===== config.mk =====
export PLATFORM = asap7
export DESIGN_NAME = led_pattern_gen
export DESIGN_NICKNAME = d
export VERILOG_FILES = /design/src/rtl/led_pattern_gen.sv
export SDC_FILE = /design/constraint.sdc
export NUM_CORES = 1
export LEC_CHECK = 0
export ABC_CLOCK_PERIOD_IN_PS = 500
export BUFFER_PORTS_ARGS = -buffer_cell BUFx4_ASAP7_75t_R
export CAP_MARGIN = 25
export CORE_MARGIN = 1
export CORE_UTILIZATION = 63
export CORNER = TC
export DETAILED_ROUTE_END_ITERATION = 10
export GPL_TIMING_DRIVEN = 0
export HOLD_SLACK_MARGIN = 15.0
export PLACE_DENSITY = 0.82
export SLEW_MARGIN = 20
export SYNTH_ARGS = -nofsm -noshare
export SYNTH_HDL_FRONTEND = slang
export SYNTH_SLANG_ARGS = --single-unit

===== constraint.sdc =====
# times in ps, capacitances in fF
create_clock -name clk -period 500 [get_ports clk]
set_input_delay 50 -clock clk [delete_from_list [all_inputs] [get_ports clk]]
set_output_delay 50 -clock clk [all_outputs]
set_load 0.5 [all_outputs]

===== src/rtl/led_pattern_gen.sv =====
`default_nettype none
// ============================================================================
// Module   : led_pattern_gen
// Purpose  : Multi-channel LED pattern driver. Each channel has its own
//            period counter and runs in one of OFF / ON / BLINK / PWM /
//            BREATHE, selected at runtime via a single-cycle write port.
//            Period and duty writes land in shadow registers and are
//            adopted at the channel's next period boundary.
// Ports    : clk          - fabric clock
//            rst_n        - asynchronous active-low reset
//            cfg_wr       - write strobe (one write per high cycle)
//            cfg_ch       - target channel index
//            cfg_sel      - 0 mode, 1 period, 2 duty, 3 reserved
//            cfg_data     - write data (mode [2:0], duty [PWM_W-1:0])
//            led_out      - registered LED drive, bit i = channel i
//            period_tick  - one-cycle pulse at each channel period boundary
// Revision : 1.0 - initial release
// ============================================================================
module led_pattern_gen #(
  parameter int NUM_CH         = 3,
  parameter int CNT_W          = 24,
  parameter int PWM_W          = 8,
  parameter int DEFAULT_PERIOD = 8000000,
  parameter int RESET_MODE     = 2
) (
  input  logic              clk,
  input  logic              rst_n,
  input  logic              cfg_wr,
  input  logic [2:0]        cfg_ch,
  input  logic [1:0]        cfg_sel,
  input  logic [CNT_W-1:0]  cfg_data,
  output logic [NUM_CH-1:0] led_out,
  output logic [NUM_CH-1:0] period_tick
);

  typedef enum logic [2:0] {
    MODE_OFF     = 3'd0,
    MODE_ON      = 3'd1,
    MODE_BLINK   = 3'd2,
    MODE_PWM     = 3'd3,
    MODE_BREATHE = 3'd4
  } mode_e;

  localparam logic [1:0]       C_SEL_MODE   = 2'd0;
  localparam logic [1:0]       C_SEL_PERIOD = 2'd1;
  localparam logic [1:0]       C_SEL_DUTY   = 2'd2;
  localparam logic [1:0]       C_SEL_RSVD   = 2'd3;
  localparam logic [CNT_W-1:0] C_DEF_PERIOD = CNT_W'(DEFAULT_PERIOD);
  localparam logic [2:0]       C_RST_MODE   = 3'(RESET_MODE);
  localparam logic [PWM_W-1:0] C_DUTY_MAX   = {PWM_W{1'b1}};

  // A write is only acted on when it addresses an existing channel and a
  // defined register; anything else is dropped without side effects.
  logic w_wr_ok;
  assign w_wr_ok = cfg_wr && (cfg_sel != C_SEL_RSVD) &&
                   ({29'd0, cfg_ch} < 32'(NUM_CH));

  // Shared free-running PWM phase counter.
  logic [PWM_W-1:0] pwm_cnt_q;
  always_ff @(posedge clk or negedge rst_n) begin
    if (!rst_n) begin
      pwm_cnt_q <= '0;
    end else begin
      pwm_cnt_q <= pwm_cnt_q + PWM_W'(1);
    end
  end

  for (genvar i = 0; i < NUM_CH; i++) begin : g_ch
    logic [2:0]       mode_q,      mode_d;
    logic [CNT_W-1:0] cnt_q,       cnt_d;
    logic [CNT_W-1:0] per_act_q,   per_act_d;
    logic [CNT_W-1:0] per_shd_q,   per_shd_d;
    logic [PWM_W-1:0] duty_act_q,  duty_act_d;
    logic [PWM_W-1:0] duty_shd_q,  duty_shd_d;
    logic             dir_up_q,    dir_up_d;
    logic             duty_pend_q, duty_pend_d;
    logic             led_q,       led_d;
    logic             tick_q,      tick_d;
    logic             w_hit, w_wr_mode, w_wr_per, w_wr_duty, w_bnd;

    assign w_hit     = w_wr_ok && (cfg_ch == 3'(i));
    assign w_wr_mode = w_hit && (cfg_sel == C_SEL_MODE);
    assign w_wr_per  = w_hit && (cfg_sel == C_SEL_PERIOD);
    assign w_wr_duty = w_hit && (cfg_sel == C_SEL_DUTY);
    assign w_bnd     = (cnt_q == per_act_q);

    always_comb begin
      mode_d      = mode_q;
      cnt_d       = cnt_q;
      per_act_d   = per_act_q;
      per_shd_d   = per_shd_q;
      duty_act_d  = duty_act_q;
      duty_shd_d  = duty_shd_q;
      dir_up_d    = dir_up_q;
      duty_pend_d = duty_pend_q;
      led_d       = led_q;
      tick_d      = 1'b0;

      if (w_wr_mode) begin
        // Mode change restarts the channel and suppresses any boundary
        // that happens to coincide with it.
        mode_d   = cfg_data[2:0];
        cnt_d    = '0;
        led_d    = 1'b0;
        dir_up_d = 1'b1;
      end else begin
        case (mode_q)
          MODE_ON:      led_d = 1'b1;
          MODE_BLINK:   led_d = w_bnd ? ~led_q : led_q;
          MODE_PWM,
          MODE_BREATHE: led_d = (pwm_cnt_q < duty_act_q);
          default:      led_d = 1'b0;
        endcase

        tick_d = w_bnd;
        if (w_bnd) begin
          cnt_d       = '0;
          per_act_d   = per_shd_q;
          duty_pend_d = 1'b0;
          if (mode_q == MODE_PWM) begin
            duty_act_d = duty_shd_q;
          end else if (mode_q == MODE_BREATHE) begin
            if (duty_pend_q) begin
              // A duty written while breathing re-seats the ramp point.
              duty_act_d = duty_shd_q;
            end else if (dir_up_q) begin
              if (duty_act_q == C_DUTY_MAX) begin
                dir_up_d   = 1'b0;
                duty_act_d = duty_act_q - PWM_W'(1);
              end else begin
                duty_act_d = duty_act_q + PWM_W'(1);
              end
            end else begin
              if (duty_act_q == '0) begin
                dir_up_d   = 1'b1;
                duty_act_d = PWM_W'(1);
              end else begin
                duty_act_d = duty_act_q - PWM_W'(1);
              end
            end
          end
        end else begin
          cnt_d = cnt_q + CNT_W'(1);
        end
      end

      // Shadow writes come last so a write on a boundary cycle is kept
      // for the following boundary rather than being consumed now.
      if (w_wr_per) begin
        per_shd_d = cfg_data;
      end
      if (w_wr_duty) begin
        duty_shd_d  = cfg_data[PWM_W-1:0];
        duty_pend_d = 1'b1;
      end
    end

    always_ff @(posedge clk or negedge rst_n) begin
      if (!rst_n) begin
        mode_q      <= C_RST_MODE;
        cnt_q       <= '0;
        per_act_q   <= C_DEF_PERIOD;
        per_shd_q   <= C_DEF_PERIOD;
        duty_act_q  <= '0;
        duty_shd_q  <= '0;
        dir_up_q    <= 1'b1;
        duty_pend_q <= 1'b0;
        led_q       <= 1'b0;
        tick_q      <= 1'b0;
      end else begin
        mode_q      <= mode_d;
        cnt_q       <= cnt_d;
        per_act_q   <= per_act_d;
        per_shd_q   <= per_shd_d;
        duty_act_q  <= duty_act_d;
        duty_shd_q  <= duty_shd_d;
        dir_up_q    <= dir_up_d;
        duty_pend_q <= duty_pend_d;
        led_q       <= led_d;
        tick_q      <= tick_d;
      end
    end

    assign led_out[i]     = led_q;
    assign period_tick[i] = tick_q;
  end : g_ch

endmodule
`default_nettype wire


==> results.json, run 1 <==
{
  "drt-initial-drc-count": 464,
  "rows": 69,
  "p_per_area_mw_per_mm2": 6700,
  "area_growth_syn_to_layout_pct": 15.6,
  "ios": 38,
  "holdPathEnd": "g_ch[2].dir_up_q",
  "seq_area_um2": 111,
  "firstDrtPassIters": 4,
  "ys_warn_count": 1,
  "synth_seq_cells": 293,
  "start_kind": "flip-flop",
  "reg2reg_depth": 6,
  "dieWidth_um": 20.9,
  "gr-total-overflow": 0,
  "max_slew_margin": 0.449,
  "clock_latency_ps": 98,
  "finalCritPeriodShare": 0.828,
  "period_minus_slack_ps": 414,
  "cts_setup_buffers": 0,
  "nFillCells": 1702,
  "cts_tree": "done",
  "cts.path.max_buffers": 3,
  "wl_per_cell_um": 2.28,
  "final_nets": 1912,
  "clk_pin_slew_ps": 17,
  "r2r_setup_slack_ps": 86,
  "avgViaCountPerCell": 7.56,
  "worstPathMaxFanout": 6,
  "diodes": 0,
  "grt_use_total": 0.129,
  "min_path_cells": 4,
  "cts_sinks": 293,
  "synth_top_area_frac": 0.493,
  "die-area_um2": 437,
  "post-route-util": 0.742,
  "numPortBuffers": 35,
  "grt_pass1_wl_um": 7290,
  "ys_types": 38,
  "rr_startpoint": "g_ch[0].cnt_q[0]",
  "grt_pass1_vias": 13900,
  "multi_input_area_um2": 105,
  "dieHeight_um": 20.9,
  "yosys_most_used_dff": "DFFASRHQNx1",
  "cap_viol_max_count": 0,
  "synthTopCellsByArea": "DFFASRHQNx1 (49%), AO21x1 (4.6%), XOR2x2 (4.5%)",
  "min_path_type": "input pin to flip-flop",
  "tightest_slew_ps": 176,
  "yosysMostFrequentCell": "DFFASRHQNx1",
  "tns_ps": 0,
  "rsz0062_at_grt": "false",
  "core_area_um2": 351,
  "vias": 15400,
  "hold_viol_final": 0,
  "ir_drop_v": 0.00216,
  "crit_required_ps": 577,
  "synthArstFlopShare": 1.00,
  "synth_cells": 1455,
  "synth_area_leader_cell": "DFFASRHQNx1",
  "min-delay-start": "cfg_sel[0]",
  "cts_buffers": 36,
  "drive_gt1_frac": 0.306,
  "cp-end-kind": "flip-flop",
  "crit_type": "flip-flop to flip-flop",
  "r2r-end": "g_ch[0].cnt_q[23]",
  "slew_viol_final": 0,
  "outcome": "complete, no violations",
  "start_util": 0.642,
  "p_leak_nw": 206,
  "avgSynthCellArea_um2": 0.155,
  "detail-route-antenna-nets": 0,
  "finalWirelength_um": 4650,
  "post-route-drc-count": 0,
  "htreeDepth": 2,
  "finalSetupViolations": 0,
  "yosys-top-cells-count": "DFFASRHQNx1 (293), AO21x1 (119), AND2x2 (107), NAND2x1 (107)",
  "syn_area_um2": 225,
  "cp.arrival_ps": 492,
  "ys_seq_area_frac": 0.493,
  "max_freq_mhz": 2420,
  "clock_skew_ps": 8.93,
  "hpwl_um": 3280,
  "grt_max_degree": 102,
  "cts_root_buffer": "BUFx4",
  "gp_congestion": 0.616
}
==> metrics by stage <==
step           setup slack (ps)  instances  cell area [µm²]  total power [mW]  hold slack, ps
2_1_floorplan               116       1747              238              1.08            23.3
4_1_cts                    87.8       2040              261              1.74            16.9
5_1_grt                    77.7       2041              261              1.79            16.8
6_report                   86.0       2041              261              1.75            22.3
3_5_place_dp               90.1       1923              247              1.15            45.6
3_3_place_gp               25.4       1920              246              1.15            45.9
==> where the power goes <==
part	switching [mW]	total [mW]	internal [mW]
clock	0.248	0.587	0.339
combinational	0.165	0.375	0.209
sequential	0.0931	0.783	0.690
total	0.507	1.75	1.24
==> per-layer routing <==
layer  vias to the layer above  wire, µm  GRT usage
M1                        5539         -          -
M2                        8624      1490      0.311
M3                        1173      2420      0.273
M4                          98       650     0.0289
M5                           2        86     0.0194
M6                           0         1          0
M7                           -         0          0
==> layout make-up <==
class,count,area share
plain buffers,86,0.0241
flip-flops and latches,293,0.426
repair buffers,95,0.0356
inverters,72,0.0122
well taps,138,0.0154
multi-input cells,1003,0.402
clock buffers,57,0.0341
tie cells,293,0.0492
clock inverters,4,0.00112
==> worst max path at each step <==
stage                                 end  cells after the start        startpoint  slack, ps
floorplan               g_ch[0].cnt_q[23]                      6  g_ch[0].cnt_q[0]        116
global placement         g_ch[1].dir_up_q                      1             rst_n         25
detailed placement  g_ch[0].per_act_q[22]                     11            cfg_wr         90
CTS                     g_ch[0].cnt_q[23]                      6  g_ch[0].cnt_q[0]         88
global route            g_ch[0].cnt_q[23]                      6  g_ch[0].cnt_q[0]         78
finish                  g_ch[0].cnt_q[23]                      6  g_ch[0].cnt_q[0]         86
==> repair_timing <==
item                                    in CTS  in global routing
hold buffers                                56                  1
endpoints found under the hold margin      269                  1
endpoints found under the setup margin       0                  0
==> sequential cells by signal, summed over array words and instances (netlist names) <==
register          cells
g_ch.cnt_q           72
g_ch.dir_up_q         3
g_ch.duty_act_q      24
g_ch.duty_pend_q      3
g_ch.duty_shd_q      24
g_ch.led_q            3
g_ch.mode_q           9
g_ch.per_act_q       72
g_ch.per_shd_q       72
g_ch.tick_q           3
pwm_cnt_q             8
==> layout by cell type (no fill, tap or decap), types with 7 or more instances in the layout <==
cell type    instances
OAI21x1             32
NAND2x1            107
AND2x2             107
AOI21x1             86
DFFASRHQNx1        293
BUFx8               37
XNOR2x2             43
OR2x2               34
AO221x1             10
BUFx4               39
OA21x2              62
AND4x1              20
INVx1               70
OR3x1               50
BUFx10               7
BUFx2              150
OR5x1               12
AO21x1             119
OR4x1               45
OA211x2             20
XOR2x2              63
AND3x1              86
NOR2x1              68
TIEHIx1            293
==> critical path: stages (launching register included) <==
cell         delay, ps
DFFASRHQNx1         82
OR4x1               64
OR5x1               70
OR4x1               63
OR5x1               59
XOR2x2              38
AND2x4              18
==> kinds of logic (layout without fill, tap and decap cells) <==
logic type / Yosys count / in the layout / share of synthesized area
simple gates: 542 / 542 / 0.219
other cells: 1 / 293 / 0.000194
xor+xnor: 106 / 106 / 0.0754
flops: 293 / 293 / 0.493
fa+ha+maj: 1 / 1 / 0.000582
compound gates: 354 / 354 / 0.170
buf+inv: 158 / 314 / 0.0420
Power figures use the tool's default switching activity.
==> run 2: changes to the inputs <==
--- a/config.mk
+++ b/config.mk
@@ -5,16 +5,16 @@
 export SDC_FILE = /design/constraint.sdc
 export NUM_CORES = 1
 export LEC_CHECK = 0
-export ABC_CLOCK_PERIOD_IN_PS = 500
+export ABC_CLOCK_PERIOD_IN_PS = 348
 export BUFFER_PORTS_ARGS = -buffer_cell BUFx4_ASAP7_75t_R
 export CAP_MARGIN = 25
 export CORE_MARGIN = 1
-export CORE_UTILIZATION = 63
+export CORE_UTILIZATION = 57
 export CORNER = TC
 export DETAILED_ROUTE_END_ITERATION = 10
 export GPL_TIMING_DRIVEN = 0
 export HOLD_SLACK_MARGIN = 15.0
-export PLACE_DENSITY = 0.82
+export PLACE_DENSITY = 0.79
 export SLEW_MARGIN = 20
 export SYNTH_ARGS = -nofsm -noshare
 export SYNTH_HDL_FRONTEND = slang
==> constraint.sdc (replaced) <==
# times in ps, capacitances in fF
create_clock -name clk -period 348 [get_ports clk]
set_input_delay 34.8 -clock clk [delete_from_list [all_inputs] [get_ports clk]]
set_output_delay 34.8 -clock clk [all_outputs]
set_load 0.5 [all_outputs]
==> run 2 against run 1 <==
  * The flow now finishes with violations (setup timing)
  * Clock-buffer cell count rose by 2
  * First-iteration DRC count is the same
  * Worst setup slack worse by 95 ps
==> results.json, run 2 (synthesized netlist as in run 1, its figures left out) <==
{
  "htreeDepth": 2,
  "hpwl_um": 3220,
  "cp.arrival_ps": 438,
  "p_per_area_mw_per_mm2": 9420,
  "outcome": "complete, but fails checks",
  "grt_pass1_wl_um": 7540,
  "grt_pass1_vias": 14400,
  "clock_latency_ps": 103,
  "power_switching_uw": 757,
  "clk_pin_slew_ps": 16,
  "firstDrtPassIters": 4,
  "finalWirelength_um": 4840,
  "rows": 73,
  "numPortBuffers": 35,
  "diodes": 0,
  "min_path_type": "input pin to flip-flop",
  "wl_m2_um": 1610,
  "dieHeight_um": 21.9,
  "period_minus_slack_ps": 357,
  "ios": 38,
  "multi_input_area_um2": 105,
  "finalSetupViolations": 2,
  "largestRegisters": "g_ch.cnt_q x72, g_ch.per_act_q x72, g_ch.per_shd_q x72",
  "finalCritPeriodShare": 1.03,
  "vias": 16100,
  "start_kind": "flip-flop",
  "cts.path.max_buffers": 3,
  "cp-end-kind": "flip-flop",
  "cap_viol_max_count": 0,
  "timing.critical_path.from": "g_ch[2].cnt_q[0]",
  "rr_startpoint": "g_ch[2].cnt_q[0]",
  "cts_tree": "done",
  "gr-total-overflow": 0,
  "critPathSlowestCell": "DFFASRHQNx1",
  "r2r_setup_slack_ps": -9,
  "cts_sinks": 293,
  "dieWidth_um": 21.9,
  "violations": "setup timing",
  "power.internal_mw": 1.81,
  "area_growth_syn_to_layout_pct": 21.0,
  "grt_max_degree": 110,
  "drive_gt1_frac": 0.357,
  "r2r-end": "g_ch[2].cnt_q[22]",
  "worstPathMaxFanout": 5,
  "detail-route-antenna-nets": 0,
  "wl_m3_um": 2560,
  "grt_use_total": 0.121,
  "wl_per_cell_um": 2.21,
  "place_area_um2": 247,
  "p_seq_frac": 0.430,
  "crit_required_ps": 429,
  "final_nets": 2051,
  "crit_type": "flip-flop to flip-flop",
  "cts_root_buffer": "BUFx4",
  "core_area_um2": 391,
  "die-area_um2": 479,
  "drt-initial-drc-count": 464,
  "critPathMaxStageDelay_ps": 64,
  "tns_ps": -15.1,
  "p_clk_frac": 0.309,
  "p_comb_frac": 0.262,
  "fin_area_um2": 273,
  "swShare": 0.295,
  "crit_path_end": "g_ch[2].cnt_q[22]",
  "post-route-drc-count": 0,
  "fin_ws_ps": -9.00,
  "ir_drop_v": 0.00581,
  "cts_buffers": 37,
  "worstPathCellList": "BUFx3, OR5x1, OR4x1, OR4x1, BUFx3, OR3x1, NAND2x1, AND3x1",
  "seq_area_um2": 111,
  "tightest_slew_ps": 217,
  "hold_viol_final": 0,
  "start_util": 0.577,
  "clock_skew_ps": 11.2,
  "max_slew_margin": 0.321,
  "reg2reg_depth": 8,
  "max_freq_mhz": 2800,
  "p_leak_nw": 225,
  "nFillCells": 1859,
  "avgViaCountPerCell": 7.36,
  "gp_congestion": 0.597,
  "rsz0062_at_grt": "true",
  "dr_wl_m4_um": 591,
  "slew_viol_final": 0,
  "layout_common_cells": "DFFASRHQNx1 (293), TIEHIx1 (293), BUFx2 (207)"
}
[run 2: per-stage QoR]
step / util / hold WS (ps) / cells / setup slack (ps) / total power [mW]
floorplan: - / 8.13 / 1747 / -27.7 / 1.55
global route: 0.698 / 15.1 / 2188 / -13.3 / 2.64
CTS: 0.692 / 15.3 / 2164 / 0.176 / 2.54
finish: 0.698 / 23.1 / 2188 / -9.00 / 2.57
detailed placement: 0.632 / 45.9 / 1930 / -49.1 / 1.66
global placement: 0.630 / 45.6 / 1928 / -137 / 1.65
[run 2: layout make-up]
type                    instances  share of cell area
tie cells                     293              0.0470
well taps                     146              0.0156
multi-input cells            1003               0.386
plain buffers                  85              0.0258
inverters                      72              0.0122
repair buffers                234              0.0742
flip-flops and latches        293               0.407
clock inverters                 3             0.00198
clock buffers                  59              0.0302
[run 2: worst max-delay path, delay by kind of cell (launching register included)]
kind	cells	cell delay, ps
and+or+nand+nor	6	221
DFF	1	64
buffers and inverters	2	52
[run 2: timing repair]
action,4_1_cts,5_1_grt
pin swaps,13,20
endpoints found under the setup margin,112,66
gates cloned,0,0
setup buffers,57,20
endpoints found under the hold margin,304,10
hold buffers,116,4
[run 2: power by group through the flow]
stage / Clock [mW] / Combinational [mW] / Sequential (mW)
floorplan: 0 / 0.433 / 1.12
global placement: 0 / 0.506 / 1.14
detailed placement: 0 / 0.518 / 1.14
CTS: 0.794 / 0.641 / 1.10
global route: 0.832 / 0.700 / 1.11
finish: 0.792 / 0.672 / 1.10
[run 2: worst min-delay path by stage]
| stage | start | to | slack (ps) | cells past startpoint |
|---|---|---|---|---|
| global route | cfg_data[23] | g_ch[1].per_shd_q[23] | 15 | 5 |
| floorplan | rst_n | g_ch[0].dir_up_q | 8 | 0 |
| detailed placement | pwm_cnt_q[0] | pwm_cnt_q[0] | 46 | 0 |
| CTS | cfg_data[5] | g_ch[1].duty_shd_q[5] | 15 | 4 |
| global placement | pwm_cnt_q[0] | pwm_cnt_q[0] | 46 | 0 |
| finish | cfg_data[23] | g_ch[1].per_shd_q[23] | 23 | 5 |
[run 2: metal layers]
metal	share of wire	vias to the layer above	GRT usage
M7	0	-	0
M6	0	0	0
M5	0.016	0	0.0202
M4	0.12	95	0.0237
M3	0.53	1117	0.258
M2	0.33	9078	0.290
M1	-	5817	-
